===== src/rtl/riscv_mc_controller_if.sv =====
// Decode inputs and datapath control outputs between the multicycle RISC-V
// controller (slave) and the datapath that feeds it the IR fields (master).
interface riscv_mc_controller_if;
    logic [6:0] op;
    logic [2:0] funct3;
    logic       funct7b5;
    logic       Zero;

    logic       PCWrite;
    logic       IRWrite;
    logic       RegWrite;
    logic       MemWrite;
    logic       AdrSrc;
    logic [1:0] ALUSrcA;
    logic [1:0] ALUSrcB;
    logic [1:0] ResultSrc;
    logic [1:0] ImmSrc;
    logic [2:0] ALUControl;
    logic       Illegal;

    modport master (
        output op, funct3, funct7b5, Zero,
        input  PCWrite, IRWrite, RegWrite, MemWrite, AdrSrc,
        input  ALUSrcA, ALUSrcB, ResultSrc, ImmSrc, ALUControl, Illegal
    );

    modport slave (
        input  op, funct3, funct7b5, Zero,
        output PCWrite, IRWrite, RegWrite, MemWrite, AdrSrc,
        output ALUSrcA, ALUSrcB, ResultSrc, ImmSrc, ALUControl, Illegal
    );
endinterface


===== src/rtl/riscv_mc_controller.sv =====
// Moore-style sequencer for a multicycle RV32 subset (lw/sw/R/I-ALU/beq/jal);
// per-state controls are registered alongside the state.
//
// state    | meaning
// FETCH    | read instruction, IR <= mem[PC], PC <= PC+4
// DECODE   | read registers, precompute branch target
// MEMADR   | compute load/store address
// MEMREAD  | read data memory
// MEMWB    | write loaded data to rd
// MEMWRITE | write rs2 to data memory
// EXECR    | R-type ALU operation
// EXECI    | I-type ALU operation
// ALUWB    | write ALU result to rd
// BEQ      | compare, branch if equal
// JAL      | link PC+4, jump to target
// TRAP     | illegal instruction, held until reset
module riscv_mc_controller (
    input  logic                        clk,
    input  logic                        reset,
    riscv_mc_controller_if.slave        bus
);
    localparam logic [6:0] OP_LW  = 7'b0000011;
    localparam logic [6:0] OP_SW  = 7'b0100011;
    localparam logic [6:0] OP_R   = 7'b0110011;
    localparam logic [6:0] OP_I   = 7'b0010011;
    localparam logic [6:0] OP_BEQ = 7'b1100011;
    localparam logic [6:0] OP_JAL = 7'b1101111;

    typedef enum logic [3:0] {
        FETCH, DECODE, MEMADR, MEMREAD, MEMWB, MEMWRITE,
        EXECR, EXECI, ALUWB, BEQ, JAL, TRAP
    } state_t;

    typedef struct packed {
        logic       pcupdate;
        logic       branch;
        logic       irwrite;
        logic       regwrite;
        logic       memwrite;
        logic       adrsrc;
        logic       illegal;
        logic [1:0] alusrca;
        logic [1:0] alusrcb;
        logic [1:0] resultsrc;
        logic [1:0] immsrc;
        logic [1:0] aluop;
    } ctrl_t;

    localparam ctrl_t CTRL_FETCH = '{1'b1, 1'b0, 1'b1, 1'b0, 1'b0, 1'b0, 1'b0,
                                     2'b00, 2'b10, 2'b10, 2'b00, 2'b00};

    state_t state;
    state_t state_next;
    ctrl_t  ctrl_q;
    logic   funct_ok;

    assign funct_ok = (bus.funct3 == 3'b000) || (bus.funct3 == 3'b110) ||
                      (bus.funct3 == 3'b111);

    always_comb begin
        state_next = FETCH;
        case (state)
            FETCH:    state_next = DECODE;
            DECODE: begin
                case (bus.op)
                    OP_LW, OP_SW: state_next = MEMADR;
                    OP_R:         state_next = funct_ok ? EXECR : TRAP;
                    OP_I:         state_next = funct_ok ? EXECI : TRAP;
                    OP_BEQ:       state_next = (bus.funct3 == 3'b000) ? BEQ : TRAP;
                    OP_JAL:       state_next = JAL;
                    default:      state_next = TRAP;
                endcase
            end
            MEMADR:   state_next = (bus.op == OP_LW) ? MEMREAD : MEMWRITE;
            MEMREAD:  state_next = MEMWB;
            EXECR, EXECI, JAL: state_next = ALUWB;
            MEMWB, MEMWRITE, ALUWB, BEQ: state_next = FETCH;
            TRAP:     state_next = TRAP;
            default:  state_next = FETCH;
        endcase
    end

    function automatic ctrl_t ctrl_for(input state_t s, input logic [6:0] opc);
        ctrl_t c;
        c = '0;
        case (s)
            FETCH:    c = CTRL_FETCH;
            DECODE:   begin c.alusrca = 2'b01; c.alusrcb = 2'b01; c.immsrc = 2'b10; end
            MEMADR: begin
                c.alusrca = 2'b10;
                c.alusrcb = 2'b01;
                c.immsrc  = (opc == OP_SW) ? 2'b01 : 2'b00;
            end
            MEMREAD:  c.adrsrc = 1'b1;
            MEMWRITE: begin c.adrsrc = 1'b1; c.memwrite = 1'b1; end
            MEMWB:    begin c.resultsrc = 2'b01; c.regwrite = 1'b1; end
            EXECR:    begin c.alusrca = 2'b10; c.aluop = 2'b10; end
            EXECI:    begin c.alusrca = 2'b10; c.alusrcb = 2'b01; c.aluop = 2'b10; end
            ALUWB:    c.regwrite = 1'b1;
            BEQ:      begin c.alusrca = 2'b10; c.aluop = 2'b01; c.branch = 1'b1; end
            JAL: begin
                c.alusrca  = 2'b01;
                c.alusrcb  = 2'b10;
                c.pcupdate = 1'b1;
                c.immsrc   = 2'b11;
            end
            TRAP:     c.illegal = 1'b1;
            default:  c = '0;
        endcase
        return c;
    endfunction

    always_ff @(posedge clk or posedge reset) begin
        if (reset) begin
            state  <= FETCH;
            ctrl_q <= CTRL_FETCH;
        end else begin
            state  <= state_next;
            ctrl_q <= ctrl_for(state_next, bus.op);
        end
    end

    // SUB for funct3=000 applies only to R-type; I-ALU ignores IR[30] there
    always_comb begin
        bus.ALUControl = 3'b000;
        case (ctrl_q.aluop)
            2'b01: bus.ALUControl = 3'b001;
            2'b10: begin
                case (bus.funct3)
                    3'b000:  bus.ALUControl = (bus.op == OP_R && bus.funct7b5) ? 3'b001 : 3'b000;
                    3'b110:  bus.ALUControl = 3'b011;
                    3'b111:  bus.ALUControl = 3'b010;
                    default: bus.ALUControl = 3'b000;
                endcase
            end
            default: bus.ALUControl = 3'b000;
        endcase
    end

    assign bus.PCWrite   = ~reset & (ctrl_q.pcupdate | (ctrl_q.branch & bus.Zero));
    assign bus.IRWrite   = ~reset & ctrl_q.irwrite;
    assign bus.RegWrite  = ~reset & ctrl_q.regwrite;
    assign bus.MemWrite  = ~reset & ctrl_q.memwrite;
    assign bus.Illegal   = ~reset & ctrl_q.illegal;
    assign bus.AdrSrc    = ctrl_q.adrsrc;
    assign bus.ALUSrcA   = ctrl_q.alusrca;
    assign bus.ALUSrcB   = ctrl_q.alusrcb;
    assign bus.ResultSrc = ctrl_q.resultsrc;
    assign bus.ImmSrc    = ctrl_q.immsrc;
endmodule


===== src/flat_wrapper.sv =====
// flat-port wrapper written by rule: the top's interface ports become plain ports
module riscv_mc_controller_flat 
  (clk, reset, bus_op, bus_funct3, bus_funct7b5, bus_Zero, bus_PCWrite, bus_IRWrite, bus_RegWrite, bus_MemWrite, bus_AdrSrc, bus_ALUSrcA, bus_ALUSrcB, bus_ResultSrc, bus_ImmSrc, bus_ALUControl, bus_Illegal);
  riscv_mc_controller_if bus_i ();
  input  logic clk;
  input  logic reset;
  input wire logic [$bits(bus_i.op)-1:0] bus_op;
  input wire logic [$bits(bus_i.funct3)-1:0] bus_funct3;
  input wire logic [$bits(bus_i.funct7b5)-1:0] bus_funct7b5;
  input wire logic [$bits(bus_i.Zero)-1:0] bus_Zero;
  output wire logic [$bits(bus_i.PCWrite)-1:0] bus_PCWrite;
  output wire logic [$bits(bus_i.IRWrite)-1:0] bus_IRWrite;
  output wire logic [$bits(bus_i.RegWrite)-1:0] bus_RegWrite;
  output wire logic [$bits(bus_i.MemWrite)-1:0] bus_MemWrite;
  output wire logic [$bits(bus_i.AdrSrc)-1:0] bus_AdrSrc;
  output wire logic [$bits(bus_i.ALUSrcA)-1:0] bus_ALUSrcA;
  output wire logic [$bits(bus_i.ALUSrcB)-1:0] bus_ALUSrcB;
  output wire logic [$bits(bus_i.ResultSrc)-1:0] bus_ResultSrc;
  output wire logic [$bits(bus_i.ImmSrc)-1:0] bus_ImmSrc;
  output wire logic [$bits(bus_i.ALUControl)-1:0] bus_ALUControl;
  output wire logic [$bits(bus_i.Illegal)-1:0] bus_Illegal;
  assign bus_i.op = bus_op;
  assign bus_i.funct3 = bus_funct3;
  assign bus_i.funct7b5 = bus_funct7b5;
  assign bus_i.Zero = bus_Zero;
  assign bus_PCWrite = bus_i.PCWrite;
  assign bus_IRWrite = bus_i.IRWrite;
  assign bus_RegWrite = bus_i.RegWrite;
  assign bus_MemWrite = bus_i.MemWrite;
  assign bus_AdrSrc = bus_i.AdrSrc;
  assign bus_ALUSrcA = bus_i.ALUSrcA;
  assign bus_ALUSrcB = bus_i.ALUSrcB;
  assign bus_ResultSrc = bus_i.ResultSrc;
  assign bus_ImmSrc = bus_i.ImmSrc;
  assign bus_ALUControl = bus_i.ALUControl;
  assign bus_Illegal = bus_i.Illegal;
  riscv_mc_controller u_core (.clk(clk), .reset(reset), .bus(bus_i));
endmodule

===== config.mk =====
export PLATFORM = asap7
export DESIGN_NAME = riscv_mc_controller_flat
export DESIGN_NICKNAME = d
export VERILOG_FILES = /design/src/rtl/riscv_mc_controller_if.sv /design/src/rtl/riscv_mc_controller.sv /design/src/flat_wrapper.sv
export SDC_FILE = /design/constraint.sdc
export NUM_CORES = 1
export LEC_CHECK = 0
export ABC_CLOCK_PERIOD_IN_PS = 420
export BUFFER_PORTS_ARGS = -buffer_cell BUFx3_ASAP7_75t_R
export CAP_MARGIN = 20
export CORE_ASPECT_RATIO = 1.4
export CORE_MARGIN = 1
export CORE_UTILIZATION = 45
export CORNER = BC
export DETAILED_ROUTE_END_ITERATION = 12
export MAX_ROUTING_LAYER = M5
export PLACE_DENSITY = 0.8
export SETUP_SLACK_MARGIN = 10.0
export SYNTH_ARGS = -nofsm -noshare
export SYNTH_HDL_FRONTEND = slang
export SYNTH_SLANG_ARGS = --single-unit

===== constraint.sdc =====
# times in ps, capacitances in fF
create_clock -name clk -period 420 [get_ports clk]
set_input_delay 84 -clock clk [delete_from_list [all_inputs] [get_ports clk]]
set_output_delay 84 -clock clk [all_outputs]
set_load 5 [all_outputs]

==> results of run 1 <==
-- worst paths after layout --
| check | to | cells after the start | slack, ps |
|---|---|---|---|
| min reg2reg | u_core.ctrl_q[12] | 1 | 62 |
| max reg2reg | u_core.bus.ALUSrcB[1] | 6 | 201 |
| min in group asynchronous | u_core.state[0] | 2 | 77 |
| min | u_core.ctrl_q[12] | 1 | 62 |
| max | bus_PCWrite | 4 | 143 |
| max in group asynchronous | u_core.bus.ALUSrcB[1] | 2 | 295 |
-- final cells by class --
type	count	area, um2
clock buffer	4	0.292
fill	184	13.3
inverter	23	1.06
multi-input combinational	69	7.28
sequential	17	6.44
tap	50	1.46
tie	18	0.787
timing repair buffer	29	2.54
-- synthesized netlist by cell type (all sizes together) --
cell,number,area share [%]
TIELO,1,0.28
AO32,1,0.74
NOR3,1,1.0
AND3,8,4.5
NOR2,6,3.3
AND4,7,4.6
OA31,1,1.4
OA211,1,0.74
DFFASRHQN,17,41
AND2,11,6.1
OAI21,1,0.74
OR3,4,2.2
XOR2,1,1.0
BUF,11,5.2
TIEHI,1,0.28
INV,23,6.8
OR5,2,1.5
AO21,5,2.8
OA21,3,2.0
AOI211,1,1.1
AOI221,2,2.6
OR4,4,2.6
AO211,1,1.5
AND5,3,2.2
NAND2,5,2.8
AO22,1,0.84
-- routing by layer --
layer  GRT usage (%)  routed length [um]  up-vias
M1                 -                   -      465
M2              9.57                  85      576
M3              12.6                 145       54
M4             0.859                  15       14
M5              3.12                  12        0
M6                 -                   0        0
M7                 -                   0        -
-- where the power goes --
part	total, W	switching (W)	internal, W	leakage, nW
clock network	0.0000298	0.0000171	0.0000127	0.174
logic	0.000203	0.000110	0.0000929	7.34
registers	0.000100	0.0000189	0.0000812	1.81
total	0.000333	0.000146	0.000187	9.33
-- logic make-up after synthesis --
kind of cell / Yosys count / synth area share [%]
buffers and inverters: 34 / 12.0
xor gates and xnor gates: 1 / 1.02
other: 2 / 0.558
and+or+nand+nor: 51 / 30.9
AOI/OAI and AO/OA: 17 / 14.4
DFF: 17 / 41.1
-- state kept, by name, indices dropped and copies added, names as in the netlist --
register and flops:
u_core.bus.ALUSrcA 2, u_core.state 4, u_core.bus.ImmSrc 1, u_core.bus.ALUSrcB 2
u_core.bus.ResultSrc 1, u_core.ctrl_q 6, u_core.bus.AdrSrc 1
-- per-stage QoR --
| stage | cells | cell area (um2) | power [W] |
|---|---|---|---|
| floorplan | 138 | 16.4 | 0.000277 |
| global placement | 206 | 19.6 | 0.000302 |
| detailed placement | 206 | 19.6 | 0.000305 |
| CTS | 210 | 19.9 | 0.000334 |
| global route | 210 | 19.9 | 0.000345 |
| finish | 210 | 19.9 | 0.000333 |
-- placed cells by master (no fill, tap or decap), drive strengths merged, types with 2 or more instances in the layout --
cell type	n
AND4	7
AND2	11
BUF	33
TIEHI	17
OR5	2
OR4	4
INV	23
AO21	5
AND3	8
NAND2	5
OA21	3
AOI221	2
DFFASRHQN	17
OR3	4
AND5	3
NOR2	6
==> impl_summary.txt, run 1 <==
----------------------------------------------------
[Outcome]
  Outcome ... completed

[Timing]
  Final hold slack ... slightly above 60 ps
  Worst Tran Pin Value ... ~100 ps
  Worst Slack Setup Final ... between 100 and 150 ps
  Fmax ... between 3000 and 4000 MHz
  Hold violation total from the final report ... 0
  Max-Slew Margin vs Limit ... roughly two thirds
  Number of pins exceeding their max-slew limit in the final report ... 0
  Final setup fails ... 0
  Final worst-path cycle share ... approximately two thirds
  Post-layout min period ... 277 ps
  Clock tree skew after final layout ... between 2 and 2.5 ps
  Final-layout setup total negative slack ... 0 ps
  Unrepaired setup endpoints after global routing ... no

[Worst setup path]
  Critical path startpoint ... reset
  Required time at the endpoint of the critical path ... between 300 and 400 ps
  Type of destination of the critical path ... output pin
  Sort of element at the start of the critical path ... input pin
  Worst path cell trace ... BUFx3, INVx1, AND2x2, BUFx3
  Worst Setup Path Type ... in2out
  Slowest library cell on the worst path ... INVx1_ASAP7_75t_R
  Data arrival time of the critical path ... 193 ps
  Critical Path Most Common Cell ... BUFx3_ASAP7_75t_R
  Delay contributed by the slowest stage of the critical path ... 42 ps
  Critical path buffers and inverters ... 3
  Largest fanout of any net on the critical path ... 18
  Cell class contributing the biggest share of worst-path delay ... buffers and inverters
  Startpoint of the most critical register-to-register path ... u_core.state[0]

[Floorplanning]
  Die width ... 6.99 um
  I/O pin count ... 31
  Standard-cell rows ... 25
  Die height ... about 9 um
  Starting density of the core ... approximately 47%
  Placeable core region ... around 33 um2
  Die Outline Area ... 62.8 um2

[Placement]
  Number of I/O port buffers ... 29
  HPWL after detailed placement ... between 200 and 250 um
  Final weighted congestion in routability-driven placement ... 0.513
  Post-place setup slack ... roughly 140 ps

[Detailed routing]
  Average vias per placed instance ... roughly 5.3
  DRC violations left ... 0
  Post-route ant nets ... 0
  Number of vias in the routed layout ... between 1k and 1.5k
  Count of TritonRoute iterations in the first routing pass ... 2
  Initial DRC count ... 23
  Total wire length after detailed routing ... 259 um
  Wire length per cell ... 1.23 um

[Logic synthesis]
  Number of distinct standard cells referenced by the synthesized netlist ... 30
  Register bit total from synthesis ... 17
  Yosys warns ... 1
  Share of the yosys chip area belonging to registers ... approximately two fifths
  Mean cell area of the mapped netlist ... ~0.13 um2
  Summed instance area of the synthesized netlist ... ~16 um2
  Number of cells produced by synthesis ... approximately 120

[Power]
  Pwr dens ... approximately 17,000 nW/um2
  Maximum ir drop on the vdd rail ... about 6.6 mV
  Leakage power summed over all cells ... between 9 and 10 nW

[Clock network]
  # hold bufs at CTS ... 0
  Setup Buffers After CTS ... 0
  H-tree level count ... 1
  Clock tree from TritonCTS ... done
  Latest clock arrival within the worst-skew pair ... 32 ps
  Post-cts resize count ... 0
  Clock transition at the registers of the reported paths ... 19 ps
  Maximum buffer depth of the clock tree ... 2
  Number of clock buffers inserted by TritonCTS ... 3
  Clock Tree Root ... BUFx2_ASAP7_75t_R
  Sinks on the clock net ... 17

[GRT]
  Total global routing overflow ... 0
  Maximum number of pins on one net before global-route repair ... 19
  First-pass GRT wire length ... ~450 um
  Number of global-route vias before repair ... around 1.1k
  Aggregate global-route resource usage ... roughly 7%

[Hold path]
  Hold wc startpoint ... u_core.state[0]
  Min-delay worst type ... reg2reg

[Final layout]
  Fraction of layout cells with a size suffix above 1 ... roughly a third
  Growth of design area from synthesis to finish ... 26.6%
  Final design utilization ... 59.9%
  Antenna diode count ... 0
  Final net count ... ~180

[Job]
  Number of max-cap violations ... 0

----------------------------------------------------
No activity file was read; power rests on OpenSTA's default activity.
==> inputs of run 2 (changes only) <==
--- a/config.mk
+++ b/config.mk
@@ -5,7 +5,7 @@
 export SDC_FILE = /design/constraint.sdc
 export NUM_CORES = 1
 export LEC_CHECK = 0
-export ABC_CLOCK_PERIOD_IN_PS = 420
+export ABC_CLOCK_PERIOD_IN_PS = 225
 export BUFFER_PORTS_ARGS = -buffer_cell BUFx3_ASAP7_75t_R
 export CAP_MARGIN = 20
 export CORE_ASPECT_RATIO = 1.4
@@ -14,7 +14,7 @@
 export CORNER = BC
 export DETAILED_ROUTE_END_ITERATION = 12
 export MAX_ROUTING_LAYER = M5
-export PLACE_DENSITY = 0.8
+export PLACE_DENSITY = 0.83
 export SETUP_SLACK_MARGIN = 10.0
 export SYNTH_ARGS = -nofsm -noshare
 export SYNTH_HDL_FRONTEND = slang
==> constraint.sdc (replaced) <==
# times in ps, capacitances in fF
create_clock -name clk -period 225 [get_ports clk]
set_input_delay 45 -clock clk [delete_from_list [all_inputs] [get_ports clk]]
set_output_delay 45 -clock clk [all_outputs]
set_load 5 [all_outputs]
==> run 2 against run 1 <==
Compared with the run above: sequential share of layout area shrank 1.1 points; worst hold slack lost 26 ps; non-clock buffer count grew 8; critical path depth grew 2; register-to-register slack lost 190 ps; clock skew grew 0.28 ps; cell count grew 3.8%; flip-flop and latch count is the same; global-route usage grew 1.1 points; die area is the same; first-iteration DRC count shrank 83%; critical endpoint is now u_core.bus.ALUSrcA[1]; largest power group unchanged.
==> impl_summary.txt, run 2 (synthesis results as in run 1) <==
----------------------------------------------------
[Outcome]
  Outcome ... completed

[Detailed routing]
  WL M2 ... between 90 and 100 um
  Count of TritonRoute iterations in the first routing pass ... 2
  Post-route ant nets ... 0
  Average vias per placed instance ... between 5 and 6
  Detailed-routed wire length on M4 ... about 17 um
  Total wire length after detailed routing ... roughly 290 um
  M3 WL post-DR ... 168 um
  Wire length per cell ... between 1 and 1.5 um
  Number of vias in the routed layout ... about 1.2k
  DRC violations left ... 0
  Initial DRC count ... 4

[Worst setup path]
  Startpoint of the most critical register-to-register path ... u_core.state[1]
  FF-to-FF path depth ... 6
  Reg2Reg Capture Point ... u_core.bus.ALUSrcA[1]
  Worst Setup Path Type ... reg2reg
  Delay contributed by the slowest stage of the critical path ... ~49 ps
  Required time at the endpoint of the critical path ... 244 ps
  Sort of element at the start of the critical path ... flop
  Worst path cell trace ... INVx1, AND5x1, AOI221x1, INVx3, AND3x1, AO211x2
  Type of destination of the critical path ... flop
  R2r setup slk ... 14 ps
  Slowest library cell on the worst path ... DFFASRHQNx1_ASAP7_75t_R
  Data arrival time of the critical path ... 230 ps
  Largest fanout of any net on the critical path ... 6

[Placement]
  Count of placed standard cells including taps ... 207
  Number of I/O port buffers ... 29
  Final weighted congestion in routability-driven placement ... 0.534
  HPWL after detailed placement ... around 250 um

[Final layout]
  Fill cell count ... 189
  Most frequent cells in the layout ... BUFx3_ASAP7_75t_R, INVx1_ASAP7_75t_R, DFFASRHQNx1_ASAP7_75t_R, TIEHIx1_ASAP7_75t_R, AND2x2_ASAP7_75t_R
  Post-route non-filler standard cell count ... around 220
  Final net count ... about 180
  Registers with the highest flip-flop counts ... u_core.ctrl_q x6, u_core.state x4
  Growth of design area from synthesis to finish ... 31.0%
  Antenna diode count ... 0
  Leading cell type in the layout, fill and taps excluded ... BUFx3_ASAP7_75t_R
  Number of flip-flops under the largest register name ... 6
  Fraction of layout cells with a size suffix above 1 ... about 38%
  Register name with the most flops ... u_core.ctrl_q

[GRT]
  Aggregate global-route resource usage ... 8.12%
  Total global routing overflow ... 0
  Number of global-route vias before repair ... roughly 1.2k
  Maximum number of pins on one net before global-route repair ... 18
  First-pass GRT wire length ... ~500 um

[Clock network]
  H-tree level count ... 1
  Clock tree from TritonCTS ... done
  Setup Buffers After CTS ... 2
  Latest clock arrival within the worst-skew pair ... around 32 ps
  Maximum buffer depth of the clock tree ... 2
  Sinks on the clock net ... 17
  Clock transition at the registers of the reported paths ... 20 ps
  Number of clock buffers inserted by TritonCTS ... 3
  Post-cts resize count ... 0
  # hold bufs at CTS ... 0
  Clock Tree Root ... BUFx2_ASAP7_75t_R

[Timing]
  Hold violation total from the final report ... 0
  Unrepaired setup endpoints after global routing ... no
  Final-layout setup total negative slack ... 0 ps
  Final worst-path cycle share ... a little over nine tenths
  Post-layout min period ... between 200 and 250 ps
  Number of pins exceeding their max-slew limit in the final report ... 0
  Max-Slew Margin vs Limit ... between 80% and 90%
  Clock tree skew after final layout ... between 2 and 2.5 ps
  Worst Tran Pin Value ... roughly 60 ps
  Final setup fails ... 0
  Fmax ... approximately 4700 MHz

[Hold path]
  Min-delay worst type ... in2async

[Floorplanning]
  Die Outline Area ... ~63 um2
  Standard-cell rows ... 25
  Placeable core region ... between 30 and 40 um2
  Die width ... 6.99 um
  Die height ... between 8 and 9 um
  Starting density of the core ... 47.3%
  I/O pin count ... 31

[Job]
  Number of max-cap violations ... 0

[Power]
  Leakage power summed over all cells ... roughly 10 nW
  Pwr dens ... between 30,000 and 40,000 nW/um2
  Maximum ir drop on the vdd rail ... between 9 and 10 mV

----------------------------------------------------
-- run 2: cell count changes in the layout (fill, tap and decap cells not counted) --
| cell | before | now |
|---|---|---|
| BUFx3_ASAP7_75t_R | 29 | 37 |
-- run 2: critical path, delay by kind of cell (launching register included) --
family / cells / cell delay (ps)
flip-flops: 1 / 49
AO/OA/AOI/OAI: 2 / 49
buffers and inverters: 2 / 39
AND/OR/NAND/NOR: 2 / 58
-- run 2: layout make-up --
cell class / count / area, um2 / area share, %
clock buffer: 4 / 0.292 / 1.42
inverter: 23 / 1.06 / 5.18
multi-input combinational: 69 / 7.28 / 35.4
sequential: 17 / 6.44 / 31.3
tap: 50 / 1.46 / 7.09
tie: 18 / 0.787 / 3.83
timing repair buffer: 37 / 3.24 / 15.7
-- run 2: routing by layer --
metal / part of all wire (%) / global-route usage, %
M7: 0 / -
M6: 0 / -
M5: 5.5 / 3.59
M4: 5.8 / 1.45
M3: 57 / 14.7
M2: 31 / 10.4
-- run 2: power by group --
group          leakage [nW]  internal, W  switching [W]
clock                 0.174    0.0000237      0.0000333
combinational          8.04     0.000198       0.000225
sequential             1.81     0.000151      0.0000266
total                  10.0     0.000374       0.000285
-- run 2: stage by stage --
step | instance area (um2) | util, % | power [W] | worst slack (ps) | hold slack [ps]
2_1_floorplan | 16.4 | - | 0.000518 | 29.3 | 53.4
3_3_place_gp | 19.7 | 59.3 | 0.000567 | 10.5 | 57.3
3_5_place_dp | 19.7 | 59.3 | 0.000573 | 9.77 | 59.8
4_1_cts | 20.1 | 60.7 | 0.000639 | 13.0 | 36.5
5_1_grt | 20.6 | 62.0 | 0.000682 | 11.1 | 35.9
6_report | 20.6 | 62.0 | 0.000659 | 14.1 | 35.7
-- run 2: worst max-delay path by stage --
stage	start	endpoint	slack, ps	cells after the start
floorplan	u_core.state[1]	u_core.bus.ALUSrcA[1]	29	6
global placement	bus_op[2]	u_core.bus.ALUSrcA[1]	11	7
detailed placement	bus_op[2]	u_core.bus.ALUSrcA[1]	10	7
CTS	u_core.state[3]	u_core.bus.ALUSrcB[0]	13	6
global route	u_core.state[1]	u_core.bus.ALUSrcA[1]	11	6
finish	u_core.state[1]	u_core.bus.ALUSrcA[1]	14	6
==> inputs of run 3 (changes only) <==
--- a/config.mk
+++ b/config.mk
@@ -10,11 +10,11 @@
 export CAP_MARGIN = 20
 export CORE_ASPECT_RATIO = 1.4
 export CORE_MARGIN = 1
-export CORE_UTILIZATION = 45
+export CORE_UTILIZATION = 25
 export CORNER = BC
 export DETAILED_ROUTE_END_ITERATION = 12
 export MAX_ROUTING_LAYER = M5
-export PLACE_DENSITY = 0.83
+export PLACE_DENSITY = 0.57
 export SETUP_SLACK_MARGIN = 10.0
 export SYNTH_ARGS = -nofsm -noshare
 export SYNTH_HDL_FRONTEND = slang
==> run 3 against run 2 <==
Compared with the run above: non-clock buffer count down 2; register-to-register slack better by 2 ps; global-route usage down 3.2 points; die area up 57%; utilization down 28 points; fmax up 1.2%; largest power group unchanged.
==> impl_summary.txt, run 3 (synthesis results as in run 1) <==
----------------------------------------------------
[Final layout]
  Fraction of layout cells with a size suffix above 1 ... 37.3%
  Antenna diode count ... 0
  Registers with the highest flip-flop counts ... u_core.ctrl_q x6, u_core.state x4
  Growth of design area from synthesis to finish ... 33.4%
  Register name with the most flops ... u_core.ctrl_q
  Final net count ... 181
  Fill cell count ... between 300 and 400
  Leading cell type in the layout, fill and taps excluded ... BUFx3_ASAP7_75t_R
  Area occupied by multi-input gates ... 7.28 um2
  FF/Latch Area ... around 6.4 um2
  Most frequent cells in the layout ... BUFx3_ASAP7_75t_R, INVx1_ASAP7_75t_R, DFFASRHQNx1_ASAP7_75t_R, TIEHIx1_ASAP7_75t_R, AND2x2_ASAP7_75t_R
  Number of flip-flops under the largest register name ... 6

[Worst setup path]
  Worst Setup Path Type ... reg2reg
  Data arrival time of the critical path ... between 200 and 250 ps
  Required time at the endpoint of the critical path ... roughly 240 ps
  Largest fanout of any net on the critical path ... 6
  Type of destination of the critical path ... flop
  Sort of element at the start of the critical path ... flop

[Detailed routing]
  Wire length per cell ... approximately 1.2 um
  Detailed-routed wire length on M4 ... 12 um
  Total wire length after detailed routing ... between 200 and 300 um
  M3 WL post-DR ... around 140 um
  Number of vias in the routed layout ... roughly 1.1k
  Initial DRC count ... 12
  DRC violations left ... 0
  Post-route ant nets ... 0
  Count of TritonRoute iterations in the first routing pass ... 2
  WL M2 ... 118 um
  Average vias per placed instance ... 4.82

[Power]
  Leakage power summed over all cells ... between 9 and 10 nW
  Maximum ir drop on the vdd rail ... around 3.8 mV
  Switching part of the total power ... approximately 43%
  Combinational fraction of design power ... a little under two thirds
  Part of the power in registers ... between 20% and 30%
  Sw power ... between 0.0002 and 0.0003 W
  Pwr dens ... 30,900 nW/um2
  Cell internal power dissipation ... roughly 0.00037 W
  Clock power frac ... under 10%

[Timing]
  Final setup fails ... 0
  Unrepaired setup endpoints after global routing ... no
  Number of pins exceeding their max-slew limit in the final report ... 0
  Post-layout min period ... approximately 210 ps
  Max-Slew Margin vs Limit ... between 80% and 90%
  Fmax ... approximately 4800 MHz
  Final-layout setup total negative slack ... 0 ps
  Worst Tran Pin Value ... between 50 and 60 ps
  Final worst-path cycle share ... 92.7%
  Clock tree skew after final layout ... 2.21 ps
  Final hold slack ... 35.5 ps
  Hold violation total from the final report ... 0

[Clock network]
  # hold bufs at CTS ... 0
  Clock tree from TritonCTS ... done
  Clock Tree Root ... BUFx2_ASAP7_75t_R
  H-tree level count ... 1
  Maximum buffer depth of the clock tree ... 2
  Latest clock arrival within the worst-skew pair ... approximately 32 ps
  Sinks on the clock net ... 17
  Clock transition at the registers of the reported paths ... 20 ps
  Number of clock buffers inserted by TritonCTS ... 3

[Job]
  Number of max-cap violations ... 0

[Floorplanning]
  I/O pin count ... 31
  Starting density of the core ... 25.7%
  Die width ... slightly below 9 um
  Placeable core region ... 61.0 um2
  Die Outline Area ... 98.9 um2
  Standard-cell rows ... 34
  Die height ... ~11 um

[GRT]
  First-pass GRT wire length ... about 470 um
  Number of global-route vias before repair ... 1,130
  Aggregate global-route resource usage ... slightly below 5%
  Maximum number of pins on one net before global-route repair ... 18
  Total global routing overflow ... 0

[Outcome]
  Outcome ... completed

[Hold path]
  Min-delay worst type ... in2async

[Placement]
  Final weighted congestion in routability-driven placement ... slightly below 0.5
  HPWL after detailed placement ... between 200 and 250 um
  Number of I/O port buffers ... 29

----------------------------------------------------
run 3: changes by cell type in the layout (fill, tap and decap cells not counted), sizes merged:
cell	delta
BUF	-2
run 3: cell type report:
cell class                      instances  share of cell area (%)
Sequential cell                        17                    30.8
Clock buffer                            4                    1.39
Inverter                               23                    5.16
Tap cell                               68                    9.48
Multi-Input combinational cell         69                    34.8
Timing Repair Buffer                   35                    14.6
Tie cell                               18                    3.76
run 3: critical path: stages (launching register included):
cell,delay [ps]
DFFASRHQNx1_ASAP7_75t_R,55
BUFx3_ASAP7_75t_R,21
XOR2x2_ASAP7_75t_R,23
AND2x2_ASAP7_75t_R,15
AOI221x1_ASAP7_75t_R,25
INVx2_ASAP7_75t_R,20
AND4x1_ASAP7_75t_R,24
AO21x1_ASAP7_75t_R,12
run 3: final timing paths:
check	depth (start not counted)	startpoint	slack, ps	endpoint
hold reg to reg	1	u_core.state[0]	51	u_core.ctrl_q[12]
hold / removal	3	reset	36	u_core.state[1]
min in group clk	1	u_core.state[0]	51	u_core.ctrl_q[12]
setup reg to reg	7	u_core.state[3]	17	u_core.bus.ALUSrcA[0]
max in group asynchronous	3	reset	160	u_core.ctrl_q[14]
setup / recovery	7	u_core.state[3]	17	u_core.bus.ALUSrcA[0]
run 3: routing by layer:
layer / track usage (%) / part of all wire [%] / vias to the layer above
M7: - / 0 / -
M6: - / 0 / 0
M5: 2.39 / 4.9 / 0
M4: 0.495 / 4.2 / 11
M3: 7.57 / 49 / 50
M2: 7.85 / 41 / 590
M1: - / - / 477
run 3: stage by stage:
stage	cells	utilization, %	cell area, um2	setup WS [ps]	total power, W
2_1_floorplan	138	-	16.4	29.3	0.000518
6_report	234	34.3	20.9	16.5	0.000647
4_1_cts	230	33.7	20.6	12.8	0.000633
3_5_place_dp	226	33.2	20.3	13.1	0.000578
3_3_place_gp	226	33.2	20.3	15.9	0.000579
5_1_grt	234	34.3	20.9	10.8	0.000672
run 3: power groups by stage:
stage               combinational, W  sequential, W  clock (W)
global route                0.000431       0.000180  0.0000607
detailed placement          0.000393       0.000185          0
global placement            0.000394       0.000185          0
finish                      0.000413       0.000177  0.0000567
floorplan                   0.000346       0.000172          0
CTS                         0.000393       0.000183  0.0000579
run 3: repair_timing:
item                       4_1_cts  5_1_grt
setup buffers                    0        4
setup endpoints to repair        0        2
gates resized for setup          0        1
